===== src/rtl/miner_sweep_ctrl.sv =====
// Nonce-sweep controller for the SHA-256d datapath. It issues interleaved nonce groups to NUM_CORES cores,
// checks each core hash LATENCY cycles later and queues winning nonces. Optional: MINER_SWEEP_CTRL_STATS_EN.
module miner_sweep_ctrl #(
  parameter int LOOP_LOG2  = 0,
  parameter int NUM_CORES  = 2,
  parameter int DIFFICULTY = 4,
  parameter int LATENCY    = 130,
  parameter int FIFO_DEPTH = 4
) (
  input  logic                      hash_clk,
  input  logic                      rst,
  // job_* and gold_* are valid/ready pairs: a transfer happens on a hash_clk edge where both are high;
  // gold_nonce holds steady while gold_valid && !gold_ready.
  input  logic                      job_valid,
  output logic                      job_ready,
  input  logic [255:0]              job_midstate,
  input  logic [95:0]               job_tail,
  input  logic [31:0]               job_nonce_start,
  input  logic [31:0]               job_nonce_end,
  output logic [255:0]              core_state,
  output logic [95:0]               core_tail,
  output logic [32*NUM_CORES-1:0]   core_nonce,
  output logic [5:0]                core_cnt,
  output logic                      core_feedback,
  input  logic [256*NUM_CORES-1:0]  core_hash,
  output logic                      gold_valid,
  input  logic                      gold_ready,
  output logic [31:0]               gold_nonce,
  output logic                      busy,
  output logic                      done,
  output logic [7:0]                drop_count,
`ifdef MINER_SWEEP_CTRL_STATS_EN
  output logic [47:0]               stat_hashes,
`endif
  output logic [1:0]                state_dbg
);

  localparam int          LOOP     = 1 << LOOP_LOG2;
  localparam int          LANE_W   = (NUM_CORES > 1) ? $clog2(NUM_CORES) : 1;
  localparam int          WAIT_W   = $clog2(LATENCY + 1);
  localparam int          ADDR_W   = $clog2(FIFO_DEPTH);
  localparam logic [5:0]  CNT_MASK = 6'(LOOP - 1);
  localparam logic [31:0] STRIDE   = 32'(NUM_CORES);
  localparam logic [32:0] LAST_ADD = 33'(NUM_CORES - 1);

  typedef enum logic [1:0] {S_IDLE = 2'd0, S_RUN = 2'd1, S_DRAIN = 2'd2} state_t;
  state_t state_q, state_d;

  logic [31:0]          start_q, span_q, chk_base_q, pend_base_q;
  logic [31:0]          nonce_q [NUM_CORES];
  logic [WAIT_W-1:0]    wait_q;
  logic                 chk_done_q;
  logic [NUM_CORES-1:0] pend_q, hits, lane_ok, low_bit;
  logic [LANE_W-1:0]    low_idx;
  logic [3:0]           hit_cnt;
  logic [31:0]          fifo_mem [FIFO_DEPTH];
  logic [ADDR_W:0]      wr_ptr_q, rd_ptr_q;
  logic                 accept, issue, issue_last, check, chk_last;
  logic                 pend_empty, load_pend, drop_new;
  logic                 fifo_full, pop, push_req, push, push_drop;
  logic [31:0]          issue_off, chk_off;
  logic [4:0]           drop_inc;
  logic [8:0]           drop_sum;
  logic [7:0]           drop_d;
  logic                 unused_hash;

  // Offsets are taken relative to start so that a sweep across the 2^32 wrap needs no special case.
  always_comb begin
    accept     = (state_q == S_IDLE) && job_valid;
    issue      = (state_q == S_RUN) && (core_cnt == 6'd0);
    issue_off  = nonce_q[0] - start_q;
    issue_last = ({1'b0, issue_off} + LAST_ADD) >= {1'b0, span_q};
    check      = (state_q != S_IDLE) && (wait_q == '0) && (core_cnt == 6'd0) && !chk_done_q;
    chk_off    = chk_base_q - start_q;
    chk_last   = ({1'b0, chk_off} + LAST_ADD) >= {1'b0, span_q};
  end

  always_comb begin
    lane_ok = '0;
    hits    = '0;
    hit_cnt = '0;
    for (int k = 0; k < NUM_CORES; k++) begin
      lane_ok[k] = (chk_off + 32'(k)) <= span_q;
      hits[k]    = check && lane_ok[k] && (core_hash[256*k+255 -: DIFFICULTY] == '0);
      hit_cnt    = hit_cnt + 4'(hits[k]);
    end
  end

  always_comb begin
    low_idx = '0;
    for (int k = NUM_CORES - 1; k >= 0; k--) begin
      if (pend_q[k]) low_idx = LANE_W'(k);
    end
    low_bit    = pend_q & (~pend_q + NUM_CORES'(1));
    pend_empty = (pend_q == '0);
    load_pend  = (hits != '0) && pend_empty;
    drop_new   = (hits != '0) && !pend_empty;
    fifo_full  = (wr_ptr_q[ADDR_W] != rd_ptr_q[ADDR_W]) &&
                 (wr_ptr_q[ADDR_W-1:0] == rd_ptr_q[ADDR_W-1:0]);
    pop        = gold_valid && gold_ready;
    push_req   = !pend_empty;
    push       = push_req && (!fifo_full || pop);
    push_drop  = push_req && !push;
    drop_inc   = (drop_new ? {1'b0, hit_cnt} : 5'd0) + {4'd0, push_drop};
    drop_sum   = {1'b0, drop_count} + {4'd0, drop_inc};
    drop_d     = (drop_sum > 9'd255) ? 8'hFF : drop_sum[7:0];
  end

  always_comb begin
    state_d = state_q;
    done    = 1'b0;
    case (state_q)
      S_IDLE:  if (job_valid) state_d = S_RUN;
      S_RUN:   if (issue && issue_last) state_d = S_DRAIN;
      S_DRAIN: if (chk_done_q && pend_empty) begin
        done    = 1'b1;
        state_d = S_IDLE;
      end
      default: state_d = S_IDLE;
    endcase
  end

  assign job_ready     = (state_q == S_IDLE);
  assign busy          = (state_q != S_IDLE);
  assign core_feedback = !issue;
  assign state_dbg     = state_q;
  assign gold_valid    = (wr_ptr_q != rd_ptr_q);
  assign gold_nonce    = fifo_mem[rd_ptr_q[ADDR_W-1:0]];
  assign unused_hash   = ^core_hash;

  for (genvar g = 0; g < NUM_CORES; g++) begin : g_lane
    assign core_nonce[32*g +: 32] = nonce_q[g];
  end

  always_ff @(posedge hash_clk) begin
    if (rst) state_q <= S_IDLE;
    else     state_q <= state_d;
  end

  always_ff @(posedge hash_clk) begin
    if (rst) begin
      start_q     <= '0;
      span_q      <= '0;
      chk_base_q  <= '0;
      pend_base_q <= '0;
      wait_q      <= '0;
      chk_done_q  <= 1'b0;
      pend_q      <= '0;
      core_cnt    <= '0;
      core_state  <= '0;
      core_tail   <= '0;
      drop_count  <= '0;
      wr_ptr_q    <= '0;
      rd_ptr_q    <= '0;
      for (int k = 0; k < NUM_CORES; k++) nonce_q[k] <= '0;
    end else begin
      if (accept) begin
        start_q    <= job_nonce_start;
        span_q     <= job_nonce_end - job_nonce_start;
        chk_base_q <= job_nonce_start;
        wait_q     <= WAIT_W'(LATENCY);
        chk_done_q <= 1'b0;
        core_cnt   <= '0;
        core_state <= job_midstate;
        core_tail  <= job_tail;
        drop_count <= '0;
        for (int k = 0; k < NUM_CORES; k++) nonce_q[k] <= job_nonce_start + 32'(k);
      end else begin
        // Counter runs on after the last issue so the last group still gets its LOOP rounds.
        if ((state_q != S_IDLE) || (core_cnt != 6'd0)) core_cnt <= (core_cnt + 6'd1) & CNT_MASK;
        if ((state_q != S_IDLE) && (wait_q != '0)) wait_q <= wait_q - 1'b1;
        if (issue && !issue_last) begin
          for (int k = 0; k < NUM_CORES; k++) nonce_q[k] <= nonce_q[k] + STRIDE;
        end
        if (check) begin
          chk_base_q <= chk_base_q + STRIDE;
          if (chk_last) chk_done_q <= 1'b1;
        end
        drop_count <= drop_d;
      end
      if (load_pend) begin
        pend_q      <= hits;
        pend_base_q <= chk_base_q;
      end else if (!pend_empty) begin
        pend_q <= pend_q & ~low_bit;
      end
      if (push) wr_ptr_q <= wr_ptr_q + 1'b1;
      if (pop)  rd_ptr_q <= rd_ptr_q + 1'b1;
    end
  end

  always_ff @(posedge hash_clk) begin
    if (push) fifo_mem[wr_ptr_q[ADDR_W-1:0]] <= pend_base_q + 32'(low_idx);
  end

`ifdef MINER_SWEEP_CTRL_STATS_EN
  logic [3:0]  lane_cnt;
  logic [48:0] stat_sum;

  always_comb begin
    lane_cnt = '0;
    for (int k = 0; k < NUM_CORES; k++) lane_cnt = lane_cnt + 4'(lane_ok[k]);
    stat_sum = {1'b0, stat_hashes} + 49'(lane_cnt);
  end

  always_ff @(posedge hash_clk) begin
    if (rst)         stat_hashes <= '0;
    else if (accept) stat_hashes <= '0;
    else if (check)  stat_hashes <= stat_sum[48] ? '1 : stat_sum[47:0];
  end
`endif

endmodule


===== config.mk =====
export PLATFORM = asap7
export DESIGN_NAME = miner_sweep_ctrl
export DESIGN_NICKNAME = d
export VERILOG_FILES = /design/src/rtl/miner_sweep_ctrl.sv
export SDC_FILE = /design/constraint.sdc
export NUM_CORES = 1
export LEC_CHECK = 0
export BUFFER_PORTS_ARGS = -buffer_cell BUFx2_ASAP7_75t_R
export CAP_MARGIN = 30
export CORE_AREA = 2 2 45.4 45.6
export CORNER = WC
export CTS_CLUSTER_DIAMETER = 8
export DETAILED_ROUTE_END_ITERATION = 10
export DIE_AREA = 0 0 47.4 47.6
export GPL_TIMING_DRIVEN = 0
export PLACE_DENSITY = 0.61
export SLEW_MARGIN = 20
export SYNTH_ARGS = -nofsm -noshare
export SYNTH_HDL_FRONTEND = slang
export SYNTH_SLANG_ARGS = --single-unit

===== constraint.sdc =====
# times in ps, capacitances in fF
create_clock -name hash_clk -period 1704 [get_ports hash_clk]
set_clock_uncertainty 15 [all_clocks]
set_input_delay 0 -clock hash_clk [delete_from_list [all_inputs] [get_ports hash_clk]]
set_output_delay 0 -clock hash_clk [all_outputs]
set_load 5 [all_outputs]

# Yosys cells after proc, flatten, opt, wreduce, memory -nomap -nowiden
# Memories as Yosys holds them, arrays and structs flattened. A register that Yosys moved wholly into a read port is not among the register bits.
# Cells that the tools add are included.
# classes
reduce_logical	37
mul	0
n_addsub	18
mux	33
eq_ne	9
shifts	0
n_lt_le_gt_ge	5
div_mod_pow	0
bitwise	8
# op_table
operator	count
two-way mux 32 bit	6
adder 32 x 2 -> 32 bit (second input constant)	3
subtractor 32 bit	3
adder 32 x 1 -> 33 bit (second input constant)	2
greater-or-equal comparator 33 x 32 -> 1 bit	2
adder 32 x 1 -> 32 bit (second input constant)	2
less-or-equal comparator 32 bit	2
adder 32 x 1 -> 32 bit	1
two-way mux 8 bit	3
logical AND 1 bit	17
two-way mux 2 bit	8
two-way mux 1 bit	15
adder 8 x 3 -> 9 bit	1
> comparator 9 x 8 -> 1 bit (second input constant)	1
logical NOT 4 bit	2
logical NOT 8 bit	1
nonzero test 2 bit	4
nonzero test 8 bit	1
subtractor 8 x 1 -> 8 bit (second input constant)	1
adder 3 x 1 -> 3 bit (second input constant)	2
logical NOT 1 bit	6
one-hot mux 2 bit (3 select lines)	1
bitwise AND 2 bit	2
logical NOT 2 bit	2
16 further kinds	22
# totals
word_cells	126
romBits	0
register_bits	507
latchBits	0
output_inout_bits	469
ram_bits	192
memories	2
inputBits	932
# mem_list
name	depth	word_bits	rd	rd_ports_with_merged_regs	write_ports	line	text
fifo_mem	4	32	1	1	1	56	logic [31:0] fifo_mem [FIFO_DEPTH];
nonce_q	2	32	2	0	2	50	logic [31:0] nonce_q [NUM_CORES];

# Logic depth before layout (Yosys ltp)
# Gate-level depths: netlist (run 1).
# depth
word_depth	12
mapped_depth	27
ltp_nobuf	27

# Least setup slack after synthesis (run 1)
# Ideal clock, no wire load.
# synth_path
path_kind	reg-to-reg
start	register start_q[0]
end	memory nonce_q[0][30]
path_slack_ps	361.4
t_required_ps	1659.1
setup_time_ps	29.9
n_path_buf	1
period_less_slack_ps	1342.6
arrival_time_ps	1297.8
stages_incl_launch_ff	26
cell_sequence	DFFHQNx1 INVx2 AND2x2 FAx1 OR2x2 AOI221x1 OR4x1 AO21x1 AND2x2 XOR2x2 OR5x1 OR5x1 NOR2x1 AND3x4 AND4x2 NAND3x1 OR5x1 XOR2x2 XNOR2x1 AND4x1 AOI221x1 AO21x1 BUFx2 OA211x2 AO21x1 AOI21x1
# synth_rtl
item	line	text
from (decl)	49	logic [31:0] start_q, span_q, chk_base_q, pend_base_q;
from (signal assigned)	158	start_q <= job_nonce_start;
to (decl)	50	

==> results of run 1 <==
## final cells by class
| type | count | area [um^2] | area share, % |
|---|---|---|---|
| flip-flops and latches | 701 | 204 | 24.2 |
| repair buffers | 2819 | 206 | 24.3 |
| clock buffers | 88 | 34.3 | 4.05 |
| plain buffers | 325 | 24.7 | 2.92 |
| well taps | 401 | 11.7 | 1.38 |
| clock inverters | 42 | 11.9 | 1.41 |
| multi-input cells | 2839 | 322 | 38.1 |
| tie cells | 6 | 0.262 | 0.0311 |
| inverters | 691 | 30.4 | 3.60 |
## routing by layer
layer / part of all wire (%) / vias up
M7: 0.0043 / -
M6: 0.052 / 2
M5: 5.2 / 10
M4: 15 / 813
M3: 43 / 4564
M2: 37 / 31100
M1: - / 21300
## worst min-delay path, stage by stage
cell                delay [ps]
BUFx2_ASAP7_75t_R           24
BUFx2_ASAP7_75t_R           27
BUFx2_ASAP7_75t_R           26
INVx1_ASAP7_75t_R           18
FAx1_ASAP7_75t_R            32
AO22x1_ASAP7_75t_R          39
## where the power goes
part	internal (mW)	total [mW]	switching [mW]
clock network	0.377	0.577	0.200
logic	0.596	1.22	0.612
registers	0.491	0.531	0.0381
total	1.46	2.32	0.850
## worst paths after layout
check	startpoint	to	slack (ps)	cells after the start
max	start_q[0]	nonce_q[0][30]	163	25
min	job_nonce_end[2]	span_q[2]	4	6
max reg2reg	start_q[0]	nonce_q[0][30]	163	25
min reg2reg	drop_count[7]	drop_count[7]	77	1
## flip-flops by register name (all words and copies together), names as in the netlist, named ones only
signal,flops
wr_ptr_q,3
drop_count,8
nonce_q,64
span_q,32
state_dbg,2
rd_ptr_q,3
chk_done_q,1
pend_base_q,32
chk_base_q,32
fifo_mem,128
start_q,32
core_tail,96
core_state,256
wait_q,8
pend_q,2
## placed cells by master, fill, tap and decap left out, types with 20 or more instances in the layout
| cell type | count |
|---|---|
| OR4x1_ASAP7_75t_R | 21 |
| AOI21x1_ASAP7_75t_R | 33 |
| AND4x1_ASAP7_75t_R | 49 |
| DFFHQNx1_ASAP7_75t_R | 701 |
| OR2x2_ASAP7_75t_R | 69 |
| BUFx24_ASAP7_75t_R | 68 |
| AO221x1_ASAP7_75t_R | 31 |
| OR5x1_ASAP7_75t_R | 20 |
| OA21x2_ASAP7_75t_R | 133 |
| NOR2x1_ASAP7_75t_R | 267 |
| MAJx2_ASAP7_75t_R | 96 |
| OA211x2_ASAP7_75t_R | 148 |
| INVx1_ASAP7_75t_R | 683 |
| OAI22x1_ASAP7_75t_R | 21 |
| AND5x1_ASAP7_75t_R | 21 |
| XOR2x2_ASAP7_75t_R | 98 |
| OAI21x1_ASAP7_75t_R | 45 |
| AND3x1_ASAP7_75t_R | 118 |
| AO32x1_ASAP7_75t_R | 60 |
| NAND2x1_ASAP7_75t_R | 191 |
| XNOR2x2_ASAP7_75t_R | 234 |
| AND2x2_ASAP7_75t_R | 197 |
| AO21x1_ASAP7_75t_R | 340 |
| OR3x1_ASAP7_75t_R | 105 |
| AO22x1_ASAP7_75t_R | 399 |
| BUFx2_ASAP7_75t_R | 3125 |
| OA222x2_ASAP7_75t_R | 32 |
## logic make-up (layout without fill, tap and decap cells)
kind of cell	Yosys count	after routing	synth area share, %
AOI/OAI and AO/OA	1303	1303	26.3
xor gates and xnor gates	342	342	9.46
adders and majority gates	101	101	2.34
buffers and inverters	1016	3965	9.47
DFF	701	701	35.2
other	1	6	0.00752
and+or+nand+nor	1093	1093	17.3
## repair_timing
item	CTS	global route
endpoints found under the hold margin	510	394
hold buffers	1197	743
endpoints found under the setup margin	0	0
## stage by stage
stage | instances | instance area (um^2) | setup slack (ps)
2_1_floorplan | 4562 | 582 | 361
3_3_place_gp | 5842 | 657 | 192
3_5_place_dp | 5842 | 657 | 181
4_1_cts | 7169 | 791 | 175
5_1_grt | 7912 | 845 | 126
6_report | 7912 | 845 | 163
==> impl_metrics.csv, run 1 <==
group,metric,value,unit
status,status,"complete, no violations",
global_routing,grt_first_pass_wirelength,29500,um
logic_synthesis,synth_ff_type,"DFFHQNx1_ASAP7_75t_R",
worst_setup_path,critical_path_class,"flip-flop to flip-flop",
timing,min_period,1541,ps
worst_setup_path,critical_path_sink_type,"flip-flop",
cts,ctsHtreeMaxLevel,3,
logic_synthesis,avgSynthCellArea,0.128,um^2
drt,routed-via-count,57800,
cts,cts_max_path_buffers,3,
worst_setup_path,crit_required,1787,ps
layout,final_nets,8392,
drt,detail_route.iter0.violations,1131,
logic_synthesis,most_repeated_cell_in_the_gate_level_netlist_after_synthesis,"DFFHQNx1_ASAP7_75t_R",
drt,drc_errors,0,
power_and_ir_drop,finalPower,2.32,mW
logic_synthesis,commonest_cells_in_the_synthesized_netlist,"701 x DFFHQNx1_ASAP7_75t_R, 683 x INVx1_ASAP7_75t_R, 399 x AO22x1_ASAP7_75t_R",
place,portBuffers,879,
run,cap_violations,0,
logic_synthesis,async_reset_ff_share,0,%
global_routing,gr-max-usage-layer,"M2",
die,chipHeight,47.6,um
global_routing,grt_util_m2,25.4,%
logic_synthesis,postSynthRegisterBits,701,
logic_synthesis,number_of_unique_standard_cell_types_used_by_synthesis,55,
drt,postRouteAntennaNets,0,
logic_synthesis,ys_top_cells_by_area,"DFFHQNx1_ASAP7_75t_R 35%, AO22x1_ASAP7_75t_R 9.0%, XNOR2x2_ASAP7_75t_R 6.5%, INVx1_ASAP7_75t_R 5.1%, AO21x1_ASAP7_75t_R 5.1%",
drt,m3_length,10000,um
cts,clock_latency,133,ps
cts,cts_sinks,701,
timing,timing_hold_violations_final,0,
place,place.detailed.hpwl,16200,um
timing,period_share,90.5,%
timing,grt_setup_unrepaired,"false",
cts,cts_tree,"built",
die,top_level_ports,1401,
worst_setup_path,worst-path-max-fanout,10,
worst_setup_path,crit_arrival,1624,ps
place,gp_congestion,0.610,
cts,clock_root_buffer,"BUFx16f_ASAP7_75t_R",
drt,detailroute.wirelength.m4,3390,um
worst_setup_path,worst-path-buf-inv,2,
worst_setup_path,cp_slowest_stage_delay,104,ps
global_routing,grt.m4_usage,5.24,%
timing,timing.fmax,649,MHz
drt,drt_wl_total,23200,um
worst_setup_path,startpoint_type,"flip-flop",
die,std_cell_rows,160,
logic_synthesis,yosys.area.top_type_share,35.2,%
logic_synthesis,syn_area,581,um^2
worst_setup_path,worst_path_dominant_cell_family,"simple AND/OR/NAND/NOR gates",
logic_synthesis,seq_total_area_yosys,35.2,%
die,fp.dieArea,2260,um^2
cts,clk_transition_reported_paths,17,ps
timing,report.final.slew_viol_count,0,
timing,max_slew_margin,26.3,%
power_and_ir_drop,static-leakage-power,11000,nW
layout,antenna_diode_count,0,
layout,synthToLayoutAreaGrowth,45.3,%
drt,post_drt_wl_per_cell,2.93,um
timing,worstMarginPinSlew,236,ps
global_routing,first_global_vias,47100,
logic_synthesis,synth-warning-count,1,
layout,final.fill_count,8260,
logic_synthesis,synthCells,4557,
drt,drt-pass1-iter-count,5,
global_routing,globalRoute.totalOverflow,0,
layout,share_of_cells_above_drive_strength_1,57.7,%
drt,vias_per_cell,7.30,
die,horiz_die_dim,47.4,um
power_and_ir_drop,irDropWorstVdd,2.05,mV
global_routing,m3_usage_grt,19.0,%
power_and_ir_drop,power_density,2750,nW/um^2
cts,postCtsSetupBuffers,0,
logic_synthesis,leading_area_contributor_after_synthesis,"DFFHQNx1_ASAP7_75t_R",
die,initial_utilization,31.1,%
global_routing,grt.total_usage,10.6,%
timing,fin_hold_ws,3.75,ps
layout,finalCoreUtilization,45.2,%
die,core_region_area,1870,um^2
cts,cts_bufs_inserted,72,
timing,final.setup.tns,0,ps
timing,timing.final.setup_violations,0,
drt,detail_route.wirelength.m2,8520,um
min_path,hp-class,"primary input to flip-flop",
worst_setup_path,cell_with_the_biggest_individual_delay_on_the_critical_path,"DFFHQNx1_ASAP7_75t_R",
cts,cts_resized,0,
global_routing,grt_start_max_net_pins,22,
Note: power is estimated with default switching activity, not from simulation.
==> inputs of run 2 (changes only) <==
Settings changed: CORE_AREA 2 2 45.4 45.6 to 2 2 46 46.2, DIE_AREA 0 0 47.4 47.6 to 0 0 48 48.2, PLACE_DENSITY 0.61 to 0.6.
Clock period 1704 ps to 1840 ps, I/O delays scaled along.
==> run 2 against run 1 <==
Design area about the same. Hold slack improved by 1.7 ps. Utilization decreased by 1.4 points. Final cell count increased by 0.29%. Maximum frequency increased by 0.84%. Sequential power decreased by 7.3%. Via count increased by 0.29%. Total power decreased by 7.9%. Die area increased by 2.5%. Non-clock buffer count increased by 18. First-iteration DRC count increased by 12%. Register-to-register slack improved by 150 ps.
==> impl_metrics.csv, run 2 (synthesized netlist as in run 1, its figures left out) <==
group,metric,value,unit
worst_setup_path,reg2regPathDepth,26,
global_routing,first_global_vias,46800,
timing,timing.fmax,654,MHz
timing,worstMarginPinSlew,232,ps
worst_setup_path,cp_slowest_stage_delay,103,ps
worst_setup_path,worst-path-buf-inv,4,
cts,cts_max_path_buffers,3,
cts,cts_tree,"built",
min_path,hp-class,"primary input to flip-flop",
worst_setup_path,cell_with_the_biggest_individual_delay_on_the_critical_path,"DFFHQNx1_ASAP7_75t_R",
global_routing,globalRoute.totalOverflow,0,
die,core_region_area,1930,um^2
layout,most_frequent_standard_cell_in_the_layout_excluding_fill_and_tap_cells,"BUFx2_ASAP7_75t_R",
timing,fin_hold_ws,5.49,ps
cts,clock_latency,136,ps
place,worst_case_setup_slack_after_placement,317,ps
status,status,"complete, no violations",
worst_setup_path,crit-reg2reg-launch,"start_q[0]",
timing,period_share,83.1,%
worst_setup_path,critical_path_class,"flip-flop to flip-flop",
timing,max_slew_margin,27.4,%
timing,grt_setup_unrepaired,"false",
timing,timing.final.setup_violations,0,
worst_setup_path,crit_arrival,1624,ps
die,horiz_die_dim,48,um
global_routing,grt_first_pass_wirelength,29500,um
power_and_ir_drop,irDropWorstVdd,1.22,mV
timing,postLayoutSetupSlackWorst,311,ps
timing,report.final.slew_viol_count,0,
power_and_ir_drop,static-leakage-power,11000,nW
drt,detail_route.iter0.violations,1270,
worst_setup_path,worst-path-max-fanout,10,
layout,final_area,845,um^2
drt,vias_per_cell,7.30,
layout,final_nets,8407,
layout,regMostFlops,"core_state",
drt,drt_wl_total,23200,um
place,place.detailed.hpwl,16400,um
cts,cts_bufs_inserted,69,
global_routing,grt_start_max_net_pins,24,
min_path,hold_depth,6,
cts,clk_transition_reported_paths,21,ps
worst_setup_path,crit_required,1935,ps
layout,most-common-layout-cells,"3,142 x BUFx2_ASAP7_75t_R, 701 x DFFHQNx1_ASAP7_75t_R, 683 x INVx1_ASAP7_75t_R, 399 x AO22x1_ASAP7_75t_R, 340 x AO21x1_ASAP7_75t_R",
layout,share_of_cells_above_drive_strength_1,57.8,%
timing,min_period,1529,ps
die,top_level_ports,1401,
worst_setup_path,startpoint_type,"flip-flop",
layout,largest_reg_flops,256,
drt,drc_errors,0,
layout,synthToLayoutAreaGrowth,45.3,%
global_routing,grt.total_usage,10.4,%
worst_setup_path,critical_path_sink_type,"flip-flop",
cts,cts_resized,0,
drt,routed-via-count,57900,
layout,antenna_diode_count,0,
cts,ctsHtreeMaxLevel,3,
die,initial_utilization,30.1,%
min_path,hold_path.startpoint,"job_tail[90]",
worst_setup_path,worst_path_dominant_cell_family,"simple AND/OR/NAND/NOR gates",
worst_setup_path,reg2reg_to,"nonce_q[0][18]",
min_path,worst_hold_path.endpoint,"core_tail[90]",
die,std_cell_rows,163,
cts,clock_root_buffer,"BUFx16f_ASAP7_75t_R",
run,cap_violations,0,
worst_setup_path,rrSetupSlack,311,ps
timing,final.setup.tns,0,ps
place,postPlaceCellArea,658,um^2
die,chipHeight,48.2,um
cts,cts_sinks,701,
timing,timing_hold_violations_final,0,
power_and_ir_drop,power_density,2530,nW/um^2
place,portBuffers,879,
drt,postRouteAntennaNets,0,
place,gp_congestion,0.619,
worst_setup_path,crit_top_cell,"OR5x1_ASAP7_75t_R",
die,fp.dieArea,2310,um^2
drt,drt-pass1-iter-count,5,
drt,post_drt_wl_per_cell,2.92,um
-- run 2: worst max path at each step --
stage | start | endpoint | slack, ps | cells past startpoint
after CTS | start_q[0] | nonce_q[0][30] | 318 | 25
after global routing | start_q[0] | nonce_q[0][30] | 265 | 25
after floorplan | start_q[0] | nonce_q[0][30] | 497 | 25
after global placement | start_q[0] | nonce_q[0][30] | 327 | 25
after detailed placement | start_q[0] | nonce_q[0][30] | 317 | 25
final | start_q[0] | nonce_q[0][18] | 311 | 26
-- run 2: repair_timing --
| action | 4_1_cts | 5_1_grt |
|---|---|---|
| setup buffers | 0 | 0 |
| hold endpoints to repair | 515 | 399 |
| hold buffers | 1197 | 761 |
-- run 2: metrics by stage --
| step | util (%) | instances | total power [mW] |
|---|---|---|---|
| 2_1_floorplan | - | 4562 | 1.35 |
| 3_3_place_gp | 34.0 | 5849 | 1.52 |
| 3_5_place_dp | 34.0 | 5849 | 1.53 |
| 4_1_cts | 40.9 | 7174 | 2.10 |
| 5_1_grt | 43.7 | 7935 | 2.20 |
| 6_report | 43.7 | 7935 | 2.14 |
-- run 2: worst reg2reg max path: stages, from the launching register on --
cell and delay [ps]:
DFFHQNx1_ASAP7_75t_R 103, INVx2_ASAP7_75t_R 37, AND2x2_ASAP7_75t_R 42, FAx1_ASAP7_75t_R 50, OR2x2_ASAP7_75t_R 49, AOI221x1_ASAP7_75t_R 45, OR4x1_ASAP7_75t_R 75, AO21x1_ASAP7_75t_R 40
AND2x2_ASAP7_75t_R 39, XOR2x2_ASAP7_75t_R 46, OR5x1_ASAP7_75t_R 66, OR5x1_ASAP7_75t_R 92, NOR2x1_ASAP7_75t_R 32, AND3x4_ASAP7_75t_R 51, AND4x2_ASAP7_75t_R 73, NAND3x1_ASAP7_75t_R 30
OR5x1_ASAP7_75t_R 85, XOR2x2_ASAP7_75t_R 59, XNOR2x1_ASAP7_75t_R 39, AND4x1_ASAP7_75t_R 51, AOI221x1_ASAP7_75t_R 102, NAND2x1_ASAP7_75t_R 68, BUFx6f_ASAP7_75t_R 50, BUFx3_ASAP7_75t_R 62
AO32x1_ASAP7_75t_R 49, AO221x1_ASAP7_75t_R 30, BUFx2_ASAP7_75t_R 28
-- run 2: power by group --
part	internal (mW)	total, mW	switching (mW)	leakage (nW)
Clock	0.337	0.523	0.185	859
Combinational	0.552	1.13	0.565	8200
Sequential	0.455	0.492	0.0349	1970
-- run 2: final cells by class --
| cell class | count | area [um^2] |
|---|---|---|
| Tap cell | 408 | 11.9 |
| Multi-Input combinational cell | 2839 | 322 |
| Buffer | 325 | 24.7 |
| Inverter | 691 | 30.4 |
| Fill cell | 8492 | 1090 |
| Sequential cell | 701 | 204 |
| Timing Repair Buffer | 2837 | 207 |
| Clock inverter | 39 | 11.5 |
| Clock buffer | 89 | 33.2 |
| Tie cell | 6 | 0.262 |
-- run 2: per-layer routing --
| layer | track usage [%] | wire length [um] |
|---|---|---|
| M3 | 18.2 | 9900 |
| M2 | 25.4 | 8810 |
| M7 | 0.0214 | 10 |
| M6 | 0.00262 | 9 |
| M4 | 5.25 | 3310 |
| M5 | 2.56 | 1120 |
==> inputs of run 3 (changes only) <==
Settings changed: ABC_AREA from default to 1, CORE_AREA 2 2 46 46.2 to 2 2 45.3 45.5, DIE_AREA 0 0 48 48.2 to 0 0 47.3 47.5, PLACE_DENSITY 0.6 to 0.66.
Clock period 1840 ps to 1360 ps, I/O delays scaled along.
==> run 3 against run 2 <==
Global-route usage increased by 0.51 points. Clock-buffer cell count decreased by 22. Critical path depth increased by 3. Utilization increased by 4.1 points. Sequential share of layout area decreased by 1.3 points. Maximum frequency increased by 18%. Final cell count increased by 9.2%. Die area decreased by 2.9%. Non-clock buffer count increased by 7. Total power increased by 71%. Sequential power increased by 47%.
==> impl_metrics.csv, run 3 <==
group,metric,value,unit
drt,routed-via-count,59900,
power_and_ir_drop,static-leakage-power,11100,nW
logic_synthesis,leading_area_contributor_after_synthesis,"DFFHQNx1_ASAP7_75t_R",
power_and_ir_drop,total_switching_power,1.69,mW
die,std_cell_rows,160,
worst_setup_path,crit_required,1444,ps
worst_setup_path,worstSetupStartpoint,"start_q[1]",
worst_setup_path,cell_with_the_biggest_individual_delay_on_the_critical_path,"DFFHQNx1_ASAP7_75t_R",
cts,cts_sinks,701,
layout,largest_reg_flops,256,
timing,max_slew_margin,25.2,%
die,core_region_area,1870,um^2
layout,most_frequent_standard_cell_in_the_layout_excluding_fill_and_tap_cells,"BUFx2_ASAP7_75t_R",
worst_setup_path,startpoint_type,"flip-flop",
worst_setup_path,crit_arrival,1381,ps
worst_setup_path,critical_path_sink_type,"flip-flop",
layout,share_of_cells_above_drive_strength_1,47.9,%
logic_synthesis,syn_area,639,um^2
power_and_ir_drop,sequentialPowerShare,19.7,%
drt,drt_wl_total,23600,um
power_and_ir_drop,irDropWorstVdd,1.92,mV
worst_setup_path,crit-reg2reg-launch,"start_q[1]",
die,horiz_die_dim,47.3,um
worst_setup_path,worst-path-max-fanout,10,
layout,synthToLayoutAreaGrowth,39.9,%
timing,timing.fmax,771,MHz
power_and_ir_drop,cell_internal_pwr,1.95,mW
drt,post_drt_wl_per_cell,2.73,um
logic_synthesis,ys_top_cells_by_area,"DFFHQNx1_ASAP7_75t_R 32%, AO22x1_ASAP7_75t_R 7.4%, NOR2x1_ASAP7_75t_R 7.1%, INVx1_ASAP7_75t_R 6.3%, NAND2x1_ASAP7_75t_R 5.9%",
drt,detail_route.iter0.violations,994,
logic_synthesis,avgSynthCellArea,0.121,um^2
status,status,"complete, no violations",
cts,clock_root_buffer,"BUFx16f_ASAP7_75t_R",
cts,cts_tree,"built",
worst_setup_path,reg2regPathDepth,29,
drt,drc_errors,0,
drt,vias_per_cell,6.91,
place,gp_congestion,0.628,
timing,worstMarginPinSlew,239,ps
run,cap_violations,0,
timing,grt_setup_unrepaired,"false",
layout,regMostFlops,"core_state",
logic_synthesis,synth_ff_type,"DFFHQNx1_ASAP7_75t_R",
cts,cts_max_path_buffers,3,
logic_synthesis,number_of_unique_standard_cell_types_used_by_synthesis,45,
place,place.detailed.hpwl,16400,um
global_routing,first_global_vias,50900,
place,portBuffers,880,
timing,postLayoutSetupSlackWorst,63.1,ps
layout,antenna_diode_count,0,
worst_setup_path,reg2reg_to,"nonce_q[0][44]",
min_path,hp-class,"primary input to flip-flop",
logic_synthesis,postSynthRegisterBits,701,
worst_setup_path,critical_path_class,"flip-flop to flip-flop",
global_routing,grt_first_pass_wirelength,30500,um
global_routing,grt.total_usage,10.9,%
cts,clk_transition_reported_paths,20,ps
logic_synthesis,synth-warning-count,1,
logic_synthesis,seq_total_area_yosys,32.0,%
power_and_ir_drop,clockPowerShare,15.9,%
worst_setup_path,worstSetupEndpoint,"nonce_q[0][44]",
logic_synthesis,async_reset_ff_share,0,%
die,initial_utilization,34.2,%
cts,clock_latency,132,ps
drt,postRouteAntennaNets,0,
logic_synthesis,yosys.area.top_type_share,32.0,%
worst_setup_path,rrSetupSlack,63,ps
worst_setup_path,cp_slowest_stage_delay,119,ps
timing,timing_hold_violations_final,0,
global_routing,grt_start_max_net_pins,24,
layout,most-common-layout-cells,"3,124 x BUFx2_ASAP7_75t_R, 925 x INVx1_ASAP7_75t_R, 701 x DFFHQNx1_ASAP7_75t_R, 518 x NOR2x1_ASAP7_75t_R, 432 x NAND2x1_ASAP7_75t_R",
timing,report.final.slew_viol_count,0,
global_routing,globalRoute.totalOverflow,0,
worst_setup_path,crit_top_cell,"AOI21x1_ASAP7_75t_R",
power_and_ir_drop,swShare,46.4,%
cts,cts_bufs_inserted,55,
logic_synthesis,commonest_cells_in_the_synthesized_netlist,"925 x INVx1_ASAP7_75t_R, 701 x DFFHQNx1_ASAP7_75t_R, 518 x NOR2x1_ASAP7_75t_R",
timing,min_period,1297,ps
logic_synthesis,most_repeated_cell_in_the_gate_level_netlist_after_synthesis,"INVx1_ASAP7_75t_R",
timing,timing.final.setup_violations,0,
die,chipHeight,47.5,um
drt,drt-pass1-iter-count,7,
place,worst_case_setup_slack_after_placement,14.0,ps
timing,period_share,95.4,%
die,fp.dieArea,2250,um^2
die,top_level_ports,1401,
power_and_ir_drop,power_density,4090,nW/um^2
power_and_ir_drop,power.share.combinational,64.4,%
cts,ctsHtreeMaxLevel,2,
layout,final_nets,9156,
timing,final.setup.tns,0,ps
logic_synthesis,synthCells,5294,
==> run 3: worst min-delay path by stage <==
stage,startpoint,end,cells past startpoint
2_1_floorplan,job_midstate[0],core_state[0],1
3_3_place_gp,job_tail[95],core_tail[95],2
3_5_place_dp,job_midstate[74],core_state[74],2
4_1_cts,job_midstate[214],core_state[214],5
5_1_grt,job_midstate[170],core_state[170],6
6_report,job_nonce_end[30],span_q[31],8
==> run 3: power groups by stage <==
stage          registers [mW]  clock network [mW]  logic, mW
6_report                0.721               0.579       2.35
5_1_grt                 0.725               0.600       2.45
4_1_cts                 0.715               0.582       2.29
3_5_place_dp            0.731                   0       2.19
3_3_place_gp            0.730                   0       2.18
2_1_floorplan           0.721                   0       1.86
==> run 3: area by class of cell <==
type | count | area (um^2)
buffer | 306 | 23.9
clock buffer | 67 | 26.1
clock inverter | 32 | 8.21
fill | 8339 | 973
inverter | 956 | 42.4
multi-input combinational | 3330 | 368
sequential | 701 | 204
tap | 401 | 11.7
tie | 6 | 0.262
timing repair buffer | 2863 | 209
==> run 3: metrics by stage <==
stage                     area [um^2]  instances  hold slack, ps  utilization [%]  power [mW]
final                             894       8662            4.89             47.9        3.65
after global routing              894       8662            1.80             47.9        3.77
after CTS                         846       8016           -52.4             45.4        3.59
after detailed placement          715       6580            21.9             38.3        2.92
after global placement            715       6580            21.5             38.3        2.91
after floorplan                   639       5299           -3.55                -        2.59
==> run 3: worst max-delay path: cells and delay by family, from the launching register on <==
kind                       cells  cell delay [ps]
DFF                            1              119
adders and majority gates      1               91
buffers and inverters          6              252
AOI/OAI and AO/OA              8              288
and+or+nand+nor               14              484
==> run 3: timing repair <==
| item | 4_1_cts | 5_1_grt |
|---|---|---|
| setup buffers | 0 | 7 |
| endpoints found under the hold margin | 520 | 328 |
| setup endpoints to repair | 0 | 40 |
| resized for setup | 0 | 1 |
| hold buffers | 1337 | 637 |
==> run 3: layer usage <==
layer,track usage [%],vias to the layer above,wire length (um)
M1,-,22900,-
M4,5.60,698,3440
M3,20.4,4476,10400
M5,1.89,4,986
M6,0,2,0
M7,0,-,7
M2,25.8,31800,8830
==> run 3: cell families (layout without fill, tap and decap cells) <==
group                    count (synthesis)  in the layout  synth area share (%)
AND/OR/NAND/NOR                       1625           1625                  25.1
AO/OA/AOI/OAI                         1394           1394                  24.7
buffers and inverters                 1262           4224                  10.4
flip-flops                             701            701                  32.0
XOR/XNOR                               292            292                  7.34
adder cells (fa/ha/maj)                 19             19                 0.448
other                                    1              6               0.00685
